<file path="src/rtl/hs_pulse_scheduler.sv">
// rtl/hs_pulse_scheduler.sv - clkA-side event queue and pulse pacer for the handshake pulse synchronizer (optional watchdog: HS_ACK_TIMEOUT_EN)
module hs_pulse_scheduler #(
  parameter int CNT_W          = 4,
  parameter int GAP_CYCLES     = 1,
  parameter int TIMEOUT_CYCLES = 64
) (
  input  logic             clkA,
  input  logic             rst_n,
  input  logic             evt_in,
  input  logic             hs_busy,
  input  logic             ovf_clr,
  output logic             hs_pulse,
  output logic [CNT_W-1:0] pending_cnt,
  output logic             overflow,
  output logic             sched_busy,
  output logic             hs_timeout
);

  typedef enum logic [2:0] {
    ST_IDLE,
    ST_ISSUE,
    ST_WAIT_RISE,
    ST_WAIT_FALL,
    ST_GAP
  } state_e;

  localparam int GAP_W = (GAP_CYCLES > 0) ? $clog2(GAP_CYCLES + 1) : 1;
  localparam logic [CNT_W-1:0] CNT_MAX  = '1;
  localparam logic [GAP_W-1:0] GAP_LOAD = GAP_W'(GAP_CYCLES);

  state_e           state_q, state_d;
  logic [CNT_W-1:0] cnt_q, cnt_d;
  logic [GAP_W-1:0] gap_q, gap_d;
  logic             ovf_q, ovf_d;
  logic             pulse_q, pulse_d;
  logic             sbusy_q, sbusy_d;
  logic             issue;
  logic             drop;
  logic             wd_expire;
  logic             in_wait;

  assign in_wait = (state_q == ST_WAIT_RISE) || (state_q == ST_WAIT_FALL);

  // Handshake pacing: issue one pulse, track busy rise/fall, then hold off for the guard gap.
  always_comb begin
    state_d = state_q;
    gap_d   = gap_q;
    issue   = 1'b0;
    case (state_q)
      ST_IDLE: begin
        // Registered count only; a stale busy (e.g. after reset) blocks issue.
        if ((cnt_q != '0) && !hs_busy) begin
          issue   = 1'b1;
          state_d = ST_ISSUE;
        end
      end
      ST_ISSUE: begin
        state_d = ST_WAIT_RISE;
      end
      ST_WAIT_RISE: begin
        if (wd_expire) begin
          if (GAP_CYCLES == 0) begin
            state_d = ST_IDLE;
          end else begin
            state_d = ST_GAP;
            gap_d   = GAP_LOAD;
          end
        end else if (hs_busy) begin
          state_d = ST_WAIT_FALL;
        end
      end
      ST_WAIT_FALL: begin
        // A one-cycle busy pulse lands here and is already low: counts as a full handshake.
        if (wd_expire || !hs_busy) begin
          if (GAP_CYCLES == 0) begin
            state_d = ST_IDLE;
          end else begin
            state_d = ST_GAP;
            gap_d   = GAP_LOAD;
          end
        end
      end
      ST_GAP: begin
        gap_d = gap_q - GAP_W'(1);
        if (gap_q <= GAP_W'(1)) begin
          state_d = ST_IDLE;
        end
      end
      default: begin
        state_d = ST_IDLE;
      end
    endcase
  end

  // Saturating event queue: +1 per event, -1 per issued pulse, drop and flag at full scale.
  always_comb begin
    cnt_d = cnt_q;
    drop  = 1'b0;
    if (evt_in && !issue) begin
      if (cnt_q == CNT_MAX) begin
        drop = 1'b1;
      end else begin
        cnt_d = cnt_q + CNT_W'(1);
      end
    end else if (!evt_in && issue) begin
      cnt_d = cnt_q - CNT_W'(1);
    end
    // A drop in the same cycle as a clear must stay visible.
    if (drop) begin
      ovf_d = 1'b1;
    end else if (ovf_clr) begin
      ovf_d = 1'b0;
    end else begin
      ovf_d = ovf_q;
    end
    pulse_d = issue;
    sbusy_d = (state_d != ST_IDLE);
  end

  // State, queue and output registers.
  always_ff @(posedge clkA) begin
    if (!rst_n) begin
      state_q <= ST_IDLE;
      cnt_q   <= '0;
      gap_q   <= '0;
      ovf_q   <= 1'b0;
      pulse_q <= 1'b0;
      sbusy_q <= 1'b0;
    end else begin
      state_q <= state_d;
      cnt_q   <= cnt_d;
      gap_q   <= gap_d;
      ovf_q   <= ovf_d;
      pulse_q <= pulse_d;
      sbusy_q <= sbusy_d;
    end
  end

`ifdef HS_ACK_TIMEOUT_EN
  localparam int WD_W = $clog2(TIMEOUT_CYCLES + 1);

  logic [WD_W-1:0] wd_q, wd_d;
  logic            tmo_q, tmo_d;

  // Expire on the TIMEOUT_CYCLES-th cycle spent waiting on this handshake.
  assign wd_expire = in_wait && (wd_q == WD_W'(TIMEOUT_CYCLES - 1));

  // Watchdog: restart per issued pulse, count only while waiting on busy.
  always_comb begin
    wd_d  = wd_q;
    tmo_d = tmo_q | wd_expire;
    if (issue) begin
      wd_d = '0;
    end else if (in_wait && !wd_expire) begin
      wd_d = wd_q + WD_W'(1);
    end
  end

  // Watchdog registers; the timeout flag is only cleared by reset.
  always_ff @(posedge clkA) begin
    if (!rst_n) begin
      wd_q  <= '0;
      tmo_q <= 1'b0;
    end else begin
      wd_q  <= wd_d;
      tmo_q <= tmo_d;
    end
  end

  assign hs_timeout = tmo_q;
`else
  logic unused_wd_cfg;

  assign wd_expire     = 1'b0;
  assign hs_timeout    = 1'b0;
  assign unused_wd_cfg = (TIMEOUT_CYCLES != 0) & in_wait;
`endif

  assign hs_pulse    = pulse_q;
  assign pending_cnt = cnt_q;
  assign overflow    = ovf_q;
  assign sched_busy  = sbusy_q;

endmodule

</file>
<file path="config.mk">
export PLATFORM = ihp-sg13g2
export DESIGN_NAME = hs_pulse_scheduler
export DESIGN_NICKNAME = d
export VERILOG_FILES = /design/src/rtl/hs_pulse_scheduler.sv
export SDC_FILE = /design/constraint.sdc
export NUM_CORES = 1
export LEC_CHECK = 0
export ABC_AREA = 1
export BUFFER_PORTS_ARGS = -buffer_cell sg13g2_buf_2
export CORE_AREA = 20 20 83 86
export DETAILED_ROUTE_END_ITERATION = 6
export DIE_AREA = 0 0 103 106
export PLACE_DENSITY = 0.41
export SETUP_SLACK_MARGIN = 0.2
export SKIP_CTS_REPAIR_TIMING = 1
export SYNTH_ARGS = -nofsm -noshare
export SYNTH_HDL_FRONTEND = slang
export SYNTH_SLANG_ARGS = --single-unit
</file>
<file path="constraint.sdc">
create_clock -name clkA -period 1.1 [get_ports clkA]
set_clock_uncertainty 0.05 [all_clocks]
set_input_delay 0 -clock clkA [delete_from_list [all_inputs] [get_ports clkA]]
set_output_delay 0 -clock clkA [all_outputs]
set_load 0.005 [all_outputs]
</file>
-- After elaboration in Yosys (flattened, before gate mapping)
Index checks and enable logic that the tools add are counted.
- flip-flop bits (word level): 10
- bits of input ports: 5
- output and inout bits: 8
- add/sub/neg operators: 2
- reductions and logical operators: 12
- eq/ne operators: 5
- multiplexer cells: 13
- operators with widths (cell ; number):
    two-way mux 4 bit ; 3
    case mux 3 bit (4 select lines) ; 1
    two-way mux 3 bit ; 3
    == test 3 x 2 -> 1 bit, second input constant ; 2
    two-way mux 1 bit ; 6
    adder 4 x 1 -> 4 bit, second input constant ; 1
    == test 4 bit, second input constant ; 1
    nonzero test 2 bit ; 2
    nonzero test 4 bit ; 1
    subtractor 4 x 1 -> 4 bit, second input constant ; 1
    == test 3 x 1 -> 1 bit, second input constant ; 1
    logical AND 1 bit ; 3
    logical NOT 1 bit ; 3
    logical NOT 3 bit ; 1
    nonzero test 3 bit ; 1
    inequality test 2 bit, second input constant ; 1
    AND reduction 2 bit ; 1

-- Longest topological paths before layout
Gate-level depths: netlist of run 1.
- word-level depth: 8
- mapped depth: 11

-- Worst setup path after synthesis of run 1
OpenSTA, ideal clock, no wires.
- path type: flip-flop to flip-flop
- from: register cnt_q[0] (netlist: pending_cnt[0])
- to: register cnt_q[3] (netlist: pending_cnt[3])
- path buffers: 0
- path slack: 0.062 ns
- required time: 0.932 ns
- cell stages (with the launch flop): 11
- arrival: 0.871 ns
- path through: dfrbpq_1 > nor2_2 > nand2_2 > nand2_2 > nand3_1 > a21oi_2 > nand2_2 > nand2_2 > nand2b_2 > nor2b_2 > nor2b_2
- cells in the longest elaborated chain, start to end: 8
- elaborated cells on any way between the ends: 16
- those cells by class: add/sub (2); eq/ne (2); mux (5); reduce/logical (7)
- RTL lines (element ; RTL line ; source):
    from (decl) ; 32 ; logic [CNT_W-1:0] cnt_q, cnt_d;
    from (signal assigned) ; 131 ; cnt_q <= cnt_d;
    nonzero test 4 bit ; 52 ; if ((cnt_q != '0) && !hs_busy) begin
    logical AND 1 bit ; 52 ;
    two-way mux 1 bit ; 52 ;
    two-way mux 1 bit ; 49 ; case (state_q)
    logical NOT 1 bit ; 99 ; if (evt_in && !issue) begin
    logical AND 1 bit ; 99 ;
    inequality test 2 bit (no line) or nonzero test 2 bit (tied branches) ; -- ;
    AND reduction 2 bit (no line) ; -- ;
Several ways; a longest one is shown, not always the timed one. The select of a mux whose other input is x is not followed.
A chain may end at the register's enable or synchronous reset.

-- Worst setup path in the final report of run 1
- from: register state_q[2]
- to: register cnt_q[2] (netlist: pending_cnt[2])
- cells in the longest elaborated chain, start to end: 6
- elaborated cells on any way between the ends: 9
- those cells by class: eq/ne (1); mux (2); reduce/logical (6)
- RTL lines (element ; RTL line ; source):
    from (decl) ; 31 ; state_e state_q, state_d;
    from (signal assigned) ; 130 ; state_q <= state_d;
    logical NOT 3 bit * ; 49 ;
    two-way mux 1 bit * ; 49 ;
    logical NOT 1 bit ; 99 ;
    logical AND 1 bit ; 99 ;
    inequality test 2 bit (no line) or nonzero test 2 bit (tied branches) ; -- ;
    AND reduction 2 bit (no line) ; -- ;
Every way passes the cells marked *; elsewhere a longest branch is shown, timed or not.

==> run_summary.xml, run 1 <==
<?xml version="1.0" encoding="UTF-8"?>
<metrics>
  <group name="outcome">
    <metric name="run_status" unit="">complete, no violations</metric>
  </group>
  <group name="synth">
    <metric name="postSynthCellCount" unit="">69</metric>
    <metric name="netlist.top_cell.by_area" unit="">sg13g2_dfrbpq_1</metric>
    <metric name="synth_area" unit="um2">1070</metric>
    <metric name="synth.lib_cells_used.distinct" unit="">26</metric>
    <metric name="synth_register_bits" unit="">10</metric>
    <metric name="synth_area_per_cell" unit="um2">15.5</metric>
    <metric name="yosysWarnings" unit="">1</metric>
    <metric name="synth_sequential_area_ratio" unit="">0.458</metric>
    <metric name="synthDominantCellAreaShare" unit="">0.458</metric>
    <metric name="synth_top_cells_by_area" unit="">sg13g2_dfrbpq_1 46%, sg13g2_nand2_2 8.1%, sg13g2_a21oi_1 5.1%</metric>
  </group>
  <group name="timing">
    <metric name="min_period" unit="ns">1.09</metric>
    <metric name="rsz0062_at_grt" unit="">true</metric>
    <metric name="timing.final.max_slew_violations" unit="">0</metric>
    <metric name="max_freq" unit="GHz">0.915</metric>
    <metric name="timing.final.hold_violations" unit="">0</metric>
    <metric name="worst_slew_pin_slew" unit="ns">0.141</metric>
    <metric name="setup_total_negative_slack" unit="ns">0</metric>
    <metric name="timing.final.setup_violations" unit="">0</metric>
    <metric name="slew_headroom" unit="">0.944</metric>
    <metric name="drv_fanout" unit="">0</metric>
    <metric name="final_min_period_over_clock_period" unit="">0.994</metric>
  </group>
  <group name="grt">
    <metric name="first_global_vias" unit="">491</metric>
    <metric name="grt_util_all_layers" unit="">0.0249</metric>
    <metric name="grt_first_pass_wirelength" unit="mm">2.80</metric>
    <metric name="number_of_antenna_violations_at_the_first_check_in_global_routing" unit="">0</metric>
    <metric name="global_route.overflow_total" unit="">0</metric>
    <metric name="grt_start_max_net_pins" unit="">8</metric>
  </group>
  <group name="worst_hold_path">
    <metric name="timing.hold.worst.start" unit="">hs_busy</metric>
    <metric name="min_delay_path_depth" unit="">3</metric>
    <metric name="sink_of_the_worst_hold_path" unit="">state_q[2]$_SDFF_PN0_</metric>
    <metric name="min_path_type" unit="">in -&gt; reg</metric>
  </group>
  <group name="layout">
    <metric name="highest_count_cells_in_the_layout_ignoring_fill_and_taps" unit="">16 x sg13g2_buf_2, 10 x sg13g2_tiehi, 9 x sg13g2_buf_1</metric>
    <metric name="final_cells" unit="">104</metric>
    <metric name="fill_count" unit="">270</metric>
    <metric name="fraction_of_final_layout_cells_with_drive_strength_greater_than_1" unit="">0.423</metric>
    <metric name="finalNetCount" unit="">111</metric>
    <metric name="area_growth_syn_to_layout" unit="%">30.2</metric>
    <metric name="n_antenna_cell" unit="">0</metric>
    <metric name="final_common_cell" unit="">sg13g2_buf_2</metric>
  </group>
  <group name="drt">
    <metric name="wl_per_cell" unit="um">18.4</metric>
    <metric name="post_drt_antenna_nets" unit="">0</metric>
    <metric name="via_per_inst" unit="">4.82</metric>
    <metric name="first_pass_iters" unit="">3</metric>
    <metric name="drt-initial-drc-count" unit="">29</metric>
    <metric name="routed_wl" unit="mm">1.92</metric>
    <metric name="drc" unit="">0</metric>
    <metric name="detailroute.via_count" unit="">501</metric>
  </group>
  <group name="clocking">
    <metric name="cts_tree" unit="">built</metric>
    <metric name="cts-buffers-inserted" unit="">3</metric>
    <metric name="cts_sinks" unit="">10</metric>
    <metric name="worstSkewPairLatency" unit="ns">0.16</metric>
    <metric name="clk_root_buffer_cell" unit="">sg13g2_buf_2</metric>
    <metric name="h-tree-depth" unit="">1</metric>
    <metric name="clock_tree.buffer_depth" unit="">2</metric>
    <metric name="worst_setup_hold_path_clk_slew" unit="ns">0.06</metric>
  </group>
  <group name="critical_path">
    <metric name="timing.reg2reg.worst_path_depth" unit="">9</metric>
    <metric name="setup.worst_path.start_class" unit="">flip-flop</metric>
    <metric name="rr_startpoint" unit="">state_q[2]$_SDFF_PN0_</metric>
    <metric name="timing.critical_path.fanout_max" unit="">7</metric>
    <metric name="r2r_setup_slack" unit="ns">0.007</metric>
    <metric name="path_class" unit="">reg -&gt; reg</metric>
    <metric name="cp.arrival" unit="ns">1.08</metric>
    <metric name="critical_path.reg2reg.endpoint" unit="">pending_cnt[2]$_SDFFE_PN0P_</metric>
    <metric name="critPathRequiredTime" unit="ns">1.09</metric>
    <metric name="setup.worst_path.end_class" unit="">flip-flop</metric>
  </group>
  <group name="floorplanning">
    <metric name="core" unit="um2">3770</metric>
    <metric name="tap_cells" unit="">0</metric>
    <metric name="starting_density" unit="">0.284</metric>
    <metric name="placementRows" unit="">16</metric>
    <metric name="dieArea" unit="um2">10900</metric>
    <metric name="design.portCount" unit="">13</metric>
    <metric name="die_height" unit="um">106</metric>
    <metric name="chipWidth" unit="um">103</metric>
  </group>
  <group name="placed_design">
    <metric name="place_congestion" unit="">0.488</metric>
    <metric name="post-place-cells" unit="">93</metric>
    <metric name="place.detailed.hpwl" unit="mm">1.51</metric>
    <metric name="placement.io_buffers" unit="">11</metric>
  </group>
  <group name="flow_run">
    <metric name="drv.max_cap_violation_count" unit="">0</metric>
  </group>
  <group name="power">
    <metric name="vdd_ir_drop_max" unit="uV">5070</metric>
    <metric name="power-per-cell-area" unit="nW/um2">1050</metric>
    <metric name="power.leakage" unit="nW">151</metric>
  </group>
</metrics>
## synth_stat cells
master and instances:
sg13g2_inv_4 3, sg13g2_xor2_1 1, sg13g2_a22oi_1 1, sg13g2_inv_2 1
sg13g2_a21oi_1 6, sg13g2_nor2b_2 2, sg13g2_nor2b_1 1, sg13g2_tiehi 1
sg13g2_a21oi_2 1, sg13g2_tielo 1, sg13g2_buf_1 1, sg13g2_dfrbpq_1 10
sg13g2_nand2b_2 2, sg13g2_nand4_1 1, sg13g2_nor2_1 3, sg13g2_nand2b_1 1
sg13g2_nand2_1 3, sg13g2_nand3_1 3, sg13g2_and3_1 2, sg13g2_o21ai_1 4
sg13g2_inv_1 5, sg13g2_nor3_1 1, sg13g2_nor2_2 3, sg13g2_xnor2_1 3
sg13g2_or2_1 1, sg13g2_nand2_2 8
## routing by layer
layer,wire [um],up-vias,GRT usage
Metal4,1,0,0
Metal3,884,2,0.0454
Metal1,-,286,-
Metal5,0,-,0
Metal2,1030,213,0.0552
## critical path, cell delays in order (launching register included)
cell             delay, ns
sg13g2_dfrbpq_2       0.20
sg13g2_inv_4          0.03
sg13g2_nand2_2        0.05
sg13g2_nor2_2         0.07
sg13g2_nand2_2        0.10
sg13g2_xor2_1         0.13
sg13g2_nand2b_2       0.13
sg13g2_inv_4          0.05
sg13g2_o21ai_1        0.08
sg13g2_a21oi_2        0.07
## sequential cells by signal, indices dropped and copies added, names as in the netlist
register / cells
hs_pulse: 1
overflow: 1
pending_cnt: 4
sched_busy: 1
state_q: 3
## area by class of cell
class	count	area [um2]	share of cell area
Inverter	9	67.1	0.0482
Sequential cell	10	501	0.359
Timing Repair Buffer	24	216	0.155
Tie cell	11	79.8	0.0573
Clock buffer	3	27.2	0.0195
Multi-Input combinational cell	47	503	0.361
## through the flow
stage                     utilization  worst slack (ns)  total power, mW  area, um2  hold slack, ns
after floorplan                     -            0.0986             1.11       1140          0.0371
after detailed placement        0.336           0.00355             1.29       1270           0.163
after global placement          0.336            0.0216             1.29       1270           0.159
after CTS                       0.343           -0.0135             1.42       1300         -0.0146
final                           0.369           0.00695             1.46       1390         0.00879
after global routing            0.369           -0.0611             1.57       1390          0.0163
## worst max path at each step
| stage | start | endpoint | slack [ns] | cells after the start |
|---|---|---|---|---|
| after floorplan | pending_cnt[0]$_SDFFE_PN0P_ | pending_cnt[3]$_SDFFE_PN0P_ | 0.1 | 10 |
| after global placement | state_q[0]$_SDFF_PN0_ | pending_cnt[2]$_SDFFE_PN0P_ | 0.02 | 9 |
| after detailed placement | state_q[0]$_SDFF_PN0_ | pending_cnt[2]$_SDFFE_PN0P_ | 0.004 | 9 |
| after CTS | state_q[0]$_SDFF_PN0_ | pending_cnt[2]$_SDFFE_PN0P_ | -0.01 | 9 |
| after global routing | state_q[2]$_SDFF_PN0_ | pending_cnt[2]$_SDFFE_PN0P_ | -0.06 | 9 |
| final | state_q[2]$_SDFF_PN0_ | pending_cnt[2]$_SDFFE_PN0P_ | 0.007 | 9 |
## cells by family (layout without fill, tap and decap cells)
kind of cell / count (synthesis) / count (layout) / synth area share
and+or+nand+nor: 31 / 31 / 0.297
xor gates and xnor gates: 4 / 4 / 0.0542
AOI/OAI and AO/OA: 12 / 12 / 0.108
buffers and inverters: 10 / 36 / 0.0695
other: 2 / 11 / 0.0136
DFF: 10 / 10 / 0.458
## power breakdown
part | internal (mW) | switching (mW)
logic | 0.315 | 0.335
clock network | 0.0542 | 0.0723
registers | 0.649 | 0.0396
Power figures use the tool's default switching activity.
==> run 2: changes to the inputs <==
--- a/config.mk
+++ b/config.mk
@@ -7,12 +7,13 @@
 export LEC_CHECK = 0
 export ABC_AREA = 1
 export BUFFER_PORTS_ARGS = -buffer_cell sg13g2_buf_2
+export CAP_MARGIN = 25
 export CORE_AREA = 20 20 83 86
 export DETAILED_ROUTE_END_ITERATION = 6
 export DIE_AREA = 0 0 103 106
 export PLACE_DENSITY = 0.41
+export REMOVE_ABC_BUFFERS = 1
 export SETUP_SLACK_MARGIN = 0.2
-export SKIP_CTS_REPAIR_TIMING = 1
 export SYNTH_ARGS = -nofsm -noshare
 export SYNTH_HDL_FRONTEND = slang
 export SYNTH_SLANG_ARGS = --single-unit
==> run 2 against run 1 <==
Routed wire length decreased by 3.9%. Sequential share of layout area fell by 1.4 points. Sequential cell count did not move. Maximum frequency rose by 4.3%. Cell count up 4.8%. Critical endpoint unchanged. Via count down 1.0%. Non-clock buffer count up 5.
==> run_summary.xml, run 2 (synthesized netlist as in run 1, its figures left out) <==
<?xml version="1.0" encoding="UTF-8"?>
<metrics>
  <group name="clocking">
    <metric name="cts-buffers-inserted" unit="">3</metric>
    <metric name="cts_sinks" unit="">10</metric>
    <metric name="h-tree-depth" unit="">1</metric>
    <metric name="cts_tree" unit="">built</metric>
    <metric name="worst_setup_hold_path_clk_slew" unit="ns">0.06</metric>
    <metric name="clock_tree.buffer_depth" unit="">2</metric>
    <metric name="worstSkewPairLatency" unit="ns">0.16</metric>
    <metric name="clk_root_buffer_cell" unit="">sg13g2_buf_2</metric>
  </group>
  <group name="critical_path">
    <metric name="setup.worst_path.start_class" unit="">flip-flop</metric>
    <metric name="path_class" unit="">reg -&gt; reg</metric>
    <metric name="critPathRequiredTime" unit="ns">1.09</metric>
    <metric name="rr_startpoint" unit="">state_q[1]$_SDFF_PN0_</metric>
    <metric name="cp.arrival" unit="ns">1.04</metric>
    <metric name="r2r_setup_slack" unit="ns">0.05</metric>
    <metric name="setup.worst_path.end_class" unit="">flip-flop</metric>
    <metric name="critical_path.reg2reg.endpoint" unit="">pending_cnt[2]$_SDFFE_PN0P_</metric>
    <metric name="timing.reg2reg.worst_path_depth" unit="">9</metric>
    <metric name="timing.critical_path.fanout_max" unit="">7</metric>
  </group>
  <group name="power">
    <metric name="power.leakage" unit="nW">149</metric>
    <metric name="power.total" unit="mW">1.47</metric>
    <metric name="vdd_ir_drop_max" unit="uV">6190</metric>
    <metric name="power-per-cell-area" unit="nW/um2">1020</metric>
  </group>
  <group name="layout">
    <metric name="fraction_of_final_layout_cells_with_drive_strength_greater_than_1" unit="">0.413</metric>
    <metric name="n_antenna_cell" unit="">0</metric>
    <metric name="area_growth_syn_to_layout" unit="%">35.4</metric>
    <metric name="highest_count_cells_in_the_layout_ignoring_fill_and_taps" unit="">17 x sg13g2_buf_2, 11 x sg13g2_buf_1, 10 x sg13g2_tiehi</metric>
    <metric name="finalNetCount" unit="">116</metric>
    <metric name="final_cells" unit="">109</metric>
    <metric name="largest_reg_flops" unit="">4</metric>
    <metric name="final_common_cell" unit="">sg13g2_buf_2</metric>
  </group>
  <group name="drt">
    <metric name="drc" unit="">0</metric>
    <metric name="wl_per_cell" unit="um">16.9</metric>
    <metric name="detailroute.via_count" unit="">496</metric>
    <metric name="post_drt_antenna_nets" unit="">0</metric>
    <metric name="via_per_inst" unit="">4.55</metric>
    <metric name="drt-initial-drc-count" unit="">8</metric>
    <metric name="metal3_wirelength" unit="um">869</metric>
    <metric name="detail_route.wirelength.metal2" unit="um">950</metric>
    <metric name="first_pass_iters" unit="">2</metric>
    <metric name="routed_wl" unit="mm">1.84</metric>
    <metric name="wl_metal4" unit="um">21</metric>
  </group>
  <group name="floorplanning">
    <metric name="design.portCount" unit="">13</metric>
    <metric name="core" unit="um2">3770</metric>
    <metric name="dieArea" unit="um2">10900</metric>
    <metric name="tap_cells" unit="">0</metric>
    <metric name="die_height" unit="um">106</metric>
    <metric name="placementRows" unit="">16</metric>
    <metric name="chipWidth" unit="um">103</metric>
    <metric name="starting_density" unit="">0.284</metric>
  </group>
  <group name="grt">
    <metric name="grt_first_pass_wirelength" unit="mm">3.15</metric>
    <metric name="first_global_vias" unit="">538</metric>
    <metric name="number_of_antenna_violations_at_the_first_check_in_global_routing" unit="">0</metric>
    <metric name="grt_start_max_net_pins" unit="">8</metric>
    <metric name="grt_util_all_layers" unit="">0.0273</metric>
    <metric name="global_route.overflow_total" unit="">0</metric>
  </group>
  <group name="timing">
    <metric name="slew_headroom" unit="">0.947</metric>
    <metric name="min_period" unit="ns">1.05</metric>
    <metric name="timing.final.max_slew_violations" unit="">0</metric>
    <metric name="max_freq" unit="GHz">0.954</metric>
    <metric name="rsz0062_at_grt" unit="">true</metric>
    <metric name="worst_hold_slack" unit="ns">0.00837</metric>
    <metric name="timing.final.setup_violations" unit="">0</metric>
    <metric name="final_min_period_over_clock_period" unit="">0.953</metric>
    <metric name="drv_fanout" unit="">0</metric>
    <metric name="timing.final.hold_violations" unit="">0</metric>
    <metric name="worst_slew_pin_slew" unit="ns">0.133</metric>
  </group>
  <group name="worst_hold_path">
    <metric name="min_path_type" unit="">in -&gt; reg</metric>
    <metric name="sink_of_the_worst_hold_path" unit="">state_q[2]$_SDFF_PN0_</metric>
    <metric name="timing.hold.worst.start" unit="">hs_busy</metric>
    <metric name="min_delay_path_depth" unit="">3</metric>
  </group>
  <group name="placed_design">
    <metric name="post-place-cells" unit="">92</metric>
    <metric name="placement.io_buffers" unit="">11</metric>
    <metric name="place_congestion" unit="">0.489</metric>
    <metric name="place.detailed.hpwl" unit="mm">1.42</metric>
  </group>
  <group name="outcome">
    <metric name="run_status" unit="">complete, no violations</metric>
  </group>
  <group name="flow_run">
    <metric name="drv.max_cap_violation_count" unit="">0</metric>
  </group>
</metrics>
==> run 2: cell count changes in the layout (fill, tap and decap cells not counted), sizes merged <==
cell and delta:
buf +3, dlygate4sd3 +2
==> run 2: worst max-delay path, stage by stage, from the launching register on <==
cell and delay (ns):
sg13g2_dfrbpq_2 0.20, sg13g2_inv_2 0.03, sg13g2_nand2_2 0.05, sg13g2_nor2_2 0.07, sg13g2_nand2_2 0.10, sg13g2_xor2_1 0.13
sg13g2_nand2b_2 0.13, sg13g2_inv_4 0.05, sg13g2_o21ai_1 0.06, sg13g2_a21oi_1 0.07
==> run 2: layout make-up <==
cell class / instances / area (um2)
multi-input combinational: 47 / 503
timing repair buffer: 29 / 272
sequential: 10 / 501
tie: 11 / 79.8
inverter: 9 / 67.1
clock buffer: 3 / 27.2
fill: 259 / 2320
==> run 2: metrics by stage <==
step,util,area (um2),TNS [ns],setup WS (ns)
2_1_floorplan,-,1130,0,0.0615
3_3_place_gp,0.333,1260,0,0.0236
3_5_place_dp,0.333,1260,0,0.0211
4_1_cts,0.371,1400,0,0.0367
5_1_grt,0.384,1450,-0.122,-0.0460
6_report,0.384,1450,0,0.0516
==> run 2: how the worst max path moves through the flow <==
stage                                      startpoint  cells past startpoint                     endpoint
final                           state_q[1]$_SDFF_PN0_                      9  pending_cnt[2]$_SDFFE_PN0P_
after global placement          state_q[1]$_SDFF_PN0_                      9  pending_cnt[2]$_SDFFE_PN0P_
after global routing            state_q[2]$_SDFF_PN0_                      9  pending_cnt[1]$_SDFFE_PN0P_
after detailed placement        state_q[0]$_SDFF_PN0_                     10  pending_cnt[3]$_SDFFE_PN0P_
after floorplan           pending_cnt[0]$_SDFFE_PN0P_                     10  pending_cnt[3]$_SDFFE_PN0P_
after CTS                 pending_cnt[0]$_SDFFE_PN0P_                     10  pending_cnt[3]$_SDFFE_PN0P_
==> run 2: power breakdown <==
group	switching (mW)	internal, mW	total, mW
logic	0.330	0.332	0.663
clock network	0.0737	0.0543	0.128
registers	0.0344	0.649	0.684
==> run 2: metal layers <==
layer | share of wire | up-vias | global-route usage
Metal5 | 0 | - | 0
Metal4 | 0.011 | 0 | 0
Metal3 | 0.47 | 2 | 0.0477
Metal2 | 0.52 | 199 | 0.0634
Metal1 | - | 295 | -
==> run 2: what timing repair did <==
item,CTS,global route
resized for setup,2,8
hold buffers,4,0
setup buffers,6,4
endpoints found under the hold margin,4,0
pin swaps,4,3
setup endpoints to repair,4,5
==> run 3: changes to the inputs <==
--- a/config.mk
+++ b/config.mk
@@ -8,10 +8,9 @@
 export ABC_AREA = 1
 export BUFFER_PORTS_ARGS = -buffer_cell sg13g2_buf_2
 export CAP_MARGIN = 25
-export CORE_AREA = 20 20 83 86
+export CORE_AREA = 18 18 81 84
 export DETAILED_ROUTE_END_ITERATION = 6
-export DIE_AREA = 0 0 103 106
-export PLACE_DENSITY = 0.41
+export DIE_AREA = 0 0 99 102
 export REMOVE_ABC_BUFFERS = 1
 export SETUP_SLACK_MARGIN = 0.2
 export SYNTH_ARGS = -nofsm -noshare
==> run 3 against run 2 <==
Critical path depth stayed put. Cell area is 3.1% higher. Power increased by 4.0%. First-iteration DRC count grew to 4.9 times the previous value. Sequential power barely moved. Cell count grew 6.4%. Register-to-register slack worse by 0.04 ns. Critical path type unchanged.
==> run_summary.xml, run 3 (synthesized netlist as in run 1, its figures left out) <==
<?xml version="1.0" encoding="UTF-8"?>
<metrics>
  <group name="outcome">
    <metric name="run_status" unit="">complete, no violations</metric>
  </group>
  <group name="layout">
    <metric name="n_antenna_cell" unit="">0</metric>
    <metric name="largest_reg_flops" unit="">4</metric>
    <metric name="fill_count" unit="">275</metric>
    <metric name="area_growth_syn_to_layout" unit="%">39.7</metric>
    <metric name="register_area" unit="um2">499</metric>
    <metric name="fraction_of_final_layout_cells_with_drive_strength_greater_than_1" unit="">0.388</metric>
    <metric name="finalNetCount" unit="">123</metric>
    <metric name="highest_count_cells_in_the_layout_ignoring_fill_and_taps" unit="">18 x sg13g2_buf_2, 18 x sg13g2_buf_1, 10 x sg13g2_tiehi</metric>
    <metric name="final_cells" unit="">116</metric>
    <metric name="multi_input_area" unit="um2">503</metric>
  </group>
  <group name="floorplanning">
    <metric name="tap_cells" unit="">0</metric>
    <metric name="design.portCount" unit="">13</metric>
    <metric name="dieArea" unit="um2">10100</metric>
    <metric name="starting_density" unit="">0.267</metric>
    <metric name="core" unit="um2">4010</metric>
    <metric name="placementRows" unit="">17</metric>
    <metric name="die_height" unit="um">102</metric>
    <metric name="chipWidth" unit="um">99</metric>
  </group>
  <group name="critical_path">
    <metric name="path_class" unit="">reg -&gt; reg</metric>
    <metric name="startpoint" unit="">state_q[0]$_SDFF_PN0_</metric>
    <metric name="cp.arrival" unit="ns">1.08</metric>
    <metric name="timing.critical_path.fanout_max" unit="">7</metric>
    <metric name="setup.worst_path.end_class" unit="">flip-flop</metric>
    <metric name="setup.worst_path.start_class" unit="">flip-flop</metric>
    <metric name="rr_startpoint" unit="">state_q[0]$_SDFF_PN0_</metric>
    <metric name="critPathRequiredTime" unit="ns">1.09</metric>
  </group>
  <group name="placed_design">
    <metric name="placement.io_buffers" unit="">11</metric>
    <metric name="place_congestion" unit="">0.451</metric>
    <metric name="pre_cts_ws" unit="ns">0.00954</metric>
    <metric name="place.detailed.hpwl" unit="mm">1.40</metric>
    <metric name="post-place-cells" unit="">92</metric>
  </group>
  <group name="grt">
    <metric name="first_global_vias" unit="">566</metric>
    <metric name="grt_start_max_net_pins" unit="">8</metric>
    <metric name="number_of_antenna_violations_at_the_first_check_in_global_routing" unit="">0</metric>
    <metric name="global_route.overflow_total" unit="">0</metric>
    <metric name="grt_first_pass_wirelength" unit="mm">3.24</metric>
    <metric name="grt_util_all_layers" unit="">0.0302</metric>
  </group>
  <group name="clocking">
    <metric name="clk_root_buffer_cell" unit="">sg13g2_buf_2</metric>
    <metric name="cts_tree" unit="">built</metric>
    <metric name="clock_tree.buffer_depth" unit="">2</metric>
    <metric name="worst_setup_hold_path_clk_slew" unit="ns">0.06</metric>
    <metric name="cts-buffers-inserted" unit="">3</metric>
    <metric name="worstSkewPairLatency" unit="ns">0.16</metric>
    <metric name="h-tree-depth" unit="">1</metric>
    <metric name="cts_sinks" unit="">10</metric>
  </group>
  <group name="timing">
    <metric name="worst_hold_slack" unit="ns">0.0989</metric>
    <metric name="final_min_period_over_clock_period" unit="">0.989</metric>
    <metric name="timing.final.max_slew_violations" unit="">0</metric>
    <metric name="timing.final.hold_violations" unit="">0</metric>
    <metric name="timing.final.ws_setup" unit="ns">0.0119</metric>
    <metric name="max_freq" unit="GHz">0.919</metric>
    <metric name="min_period" unit="ns">1.09</metric>
    <metric name="slew_headroom" unit="">0.938</metric>
    <metric name="drv_fanout" unit="">0</metric>
    <metric name="rsz0062_at_grt" unit="">true</metric>
    <metric name="timing.final.setup_violations" unit="">0</metric>
    <metric name="worst_slew_pin_slew" unit="ns">0.156</metric>
  </group>
  <group name="drt">
    <metric name="routed_wl" unit="mm">1.97</metric>
    <metric name="detailroute.via_count" unit="">536</metric>
    <metric name="wl_per_cell" unit="um">17.0</metric>
    <metric name="first_pass_iters" unit="">4</metric>
    <metric name="via_per_inst" unit="">4.62</metric>
    <metric name="drc" unit="">0</metric>
    <metric name="drt-initial-drc-count" unit="">39</metric>
    <metric name="post_drt_antenna_nets" unit="">0</metric>
  </group>
  <group name="worst_hold_path">
    <metric name="timing.hold.worst.start" unit="">hs_busy</metric>
    <metric name="min_path_type" unit="">in -&gt; reg</metric>
  </group>
  <group name="power">
    <metric name="vdd_ir_drop_max" unit="uV">8210</metric>
    <metric name="power-per-cell-area" unit="nW/um2">1030</metric>
    <metric name="power.leakage" unit="nW">162</metric>
    <metric name="pwr-share-clk" unit="">0.085</metric>
    <metric name="p_comb_frac" unit="">0.467</metric>
    <metric name="netSwitchingPower" unit="mW">0.469</metric>
    <metric name="power.sequential.fraction" unit="">0.448</metric>
    <metric name="swShare" unit="">0.306</metric>
    <metric name="p_int" unit="mW">1.06</metric>
    <metric name="power.total" unit="mW">1.53</metric>
  </group>
  <group name="flow_run">
    <metric name="drv.max_cap_violation_count" unit="">0</metric>
  </group>
</metrics>
-- run 3: cell count changes in the layout (fill, tap and decap cells not counted) --
cell	before	now
sg13g2_dlygate4sd3_1	4	3
sg13g2_inv_4	3	4
sg13g2_buf_1	11	18
sg13g2_dfrbpq_1	4	5
sg13g2_dfrbpq_2	6	5
sg13g2_inv_2	1	0
sg13g2_buf_2	17	18
-- run 3: critical path, stage by stage (launching register included) --
cell	delay (ns)
sg13g2_dfrbpq_2	0.20
sg13g2_inv_4	0.03
sg13g2_nand2_2	0.06
sg13g2_nor2_2	0.07
sg13g2_nand2_2	0.10
sg13g2_xor2_1	0.13
sg13g2_nand2b_2	0.13
sg13g2_inv_4	0.05
sg13g2_o21ai_1	0.08
sg13g2_a21oi_2	0.06
-- run 3: final cells by class --
type	count	share of cell area
multi-input cells	47	0.336
flip-flops and latches	10	0.334
tie cells	11	0.0534
clock buffers	3	0.0182
inverters	9	0.0473
repair buffers	36	0.211
-- run 3: timing repair --
| item | CTS | global route |
|---|---|---|
| gates resized for setup | 4 | 8 |
| setup buffers | 14 | 4 |
| hold buffers | 3 | 0 |
| pin swaps | 4 | 8 |
| endpoints found under the setup margin | 5 | 7 |
| cloned | 0 | 0 |
| endpoints found under the hold margin | 5 | 0 |
-- run 3: power by group through the flow --
stage,Clock [mW],Combinational [mW],Sequential [mW]
after floorplan,0,0.395,0.709
after global placement,0,0.571,0.685
after detailed placement,0,0.583,0.688
after CTS,0.134,0.654,0.687
after global routing,0.155,0.805,0.695
final,0.131,0.715,0.687
-- run 3: metal layers --
layer | wire length (um) | track usage
Metal2 | 1170 | 0.0827
Metal3 | 754 | 0.0424
Metal4 | 40 | 0
Metal5 | 0 | 0
-- run 3: path summary, 6_finish.rpt --
kind         slack, ns                     endpoint  depth (start not counted)
min                0.1        state_q[0]$_SDFF_PN0_                          5
min reg2reg       0.27        overflow$_SDFFE_PN0P_                          2
max               0.01  pending_cnt[2]$_SDFFE_PN0P_                          9
max reg2reg       0.01  pending_cnt[2]$_SDFFE_PN0P_                          9
-- run 3: through the flow --
stage	utilization	area [um2]	setup TNS [ns]
final	0.373	1500	0
after CTS	0.360	1440	0
after global routing	0.373	1500	-0.415
after detailed placement	0.314	1260	0
after global placement	0.314	1260	0
after floorplan	-	1130	0
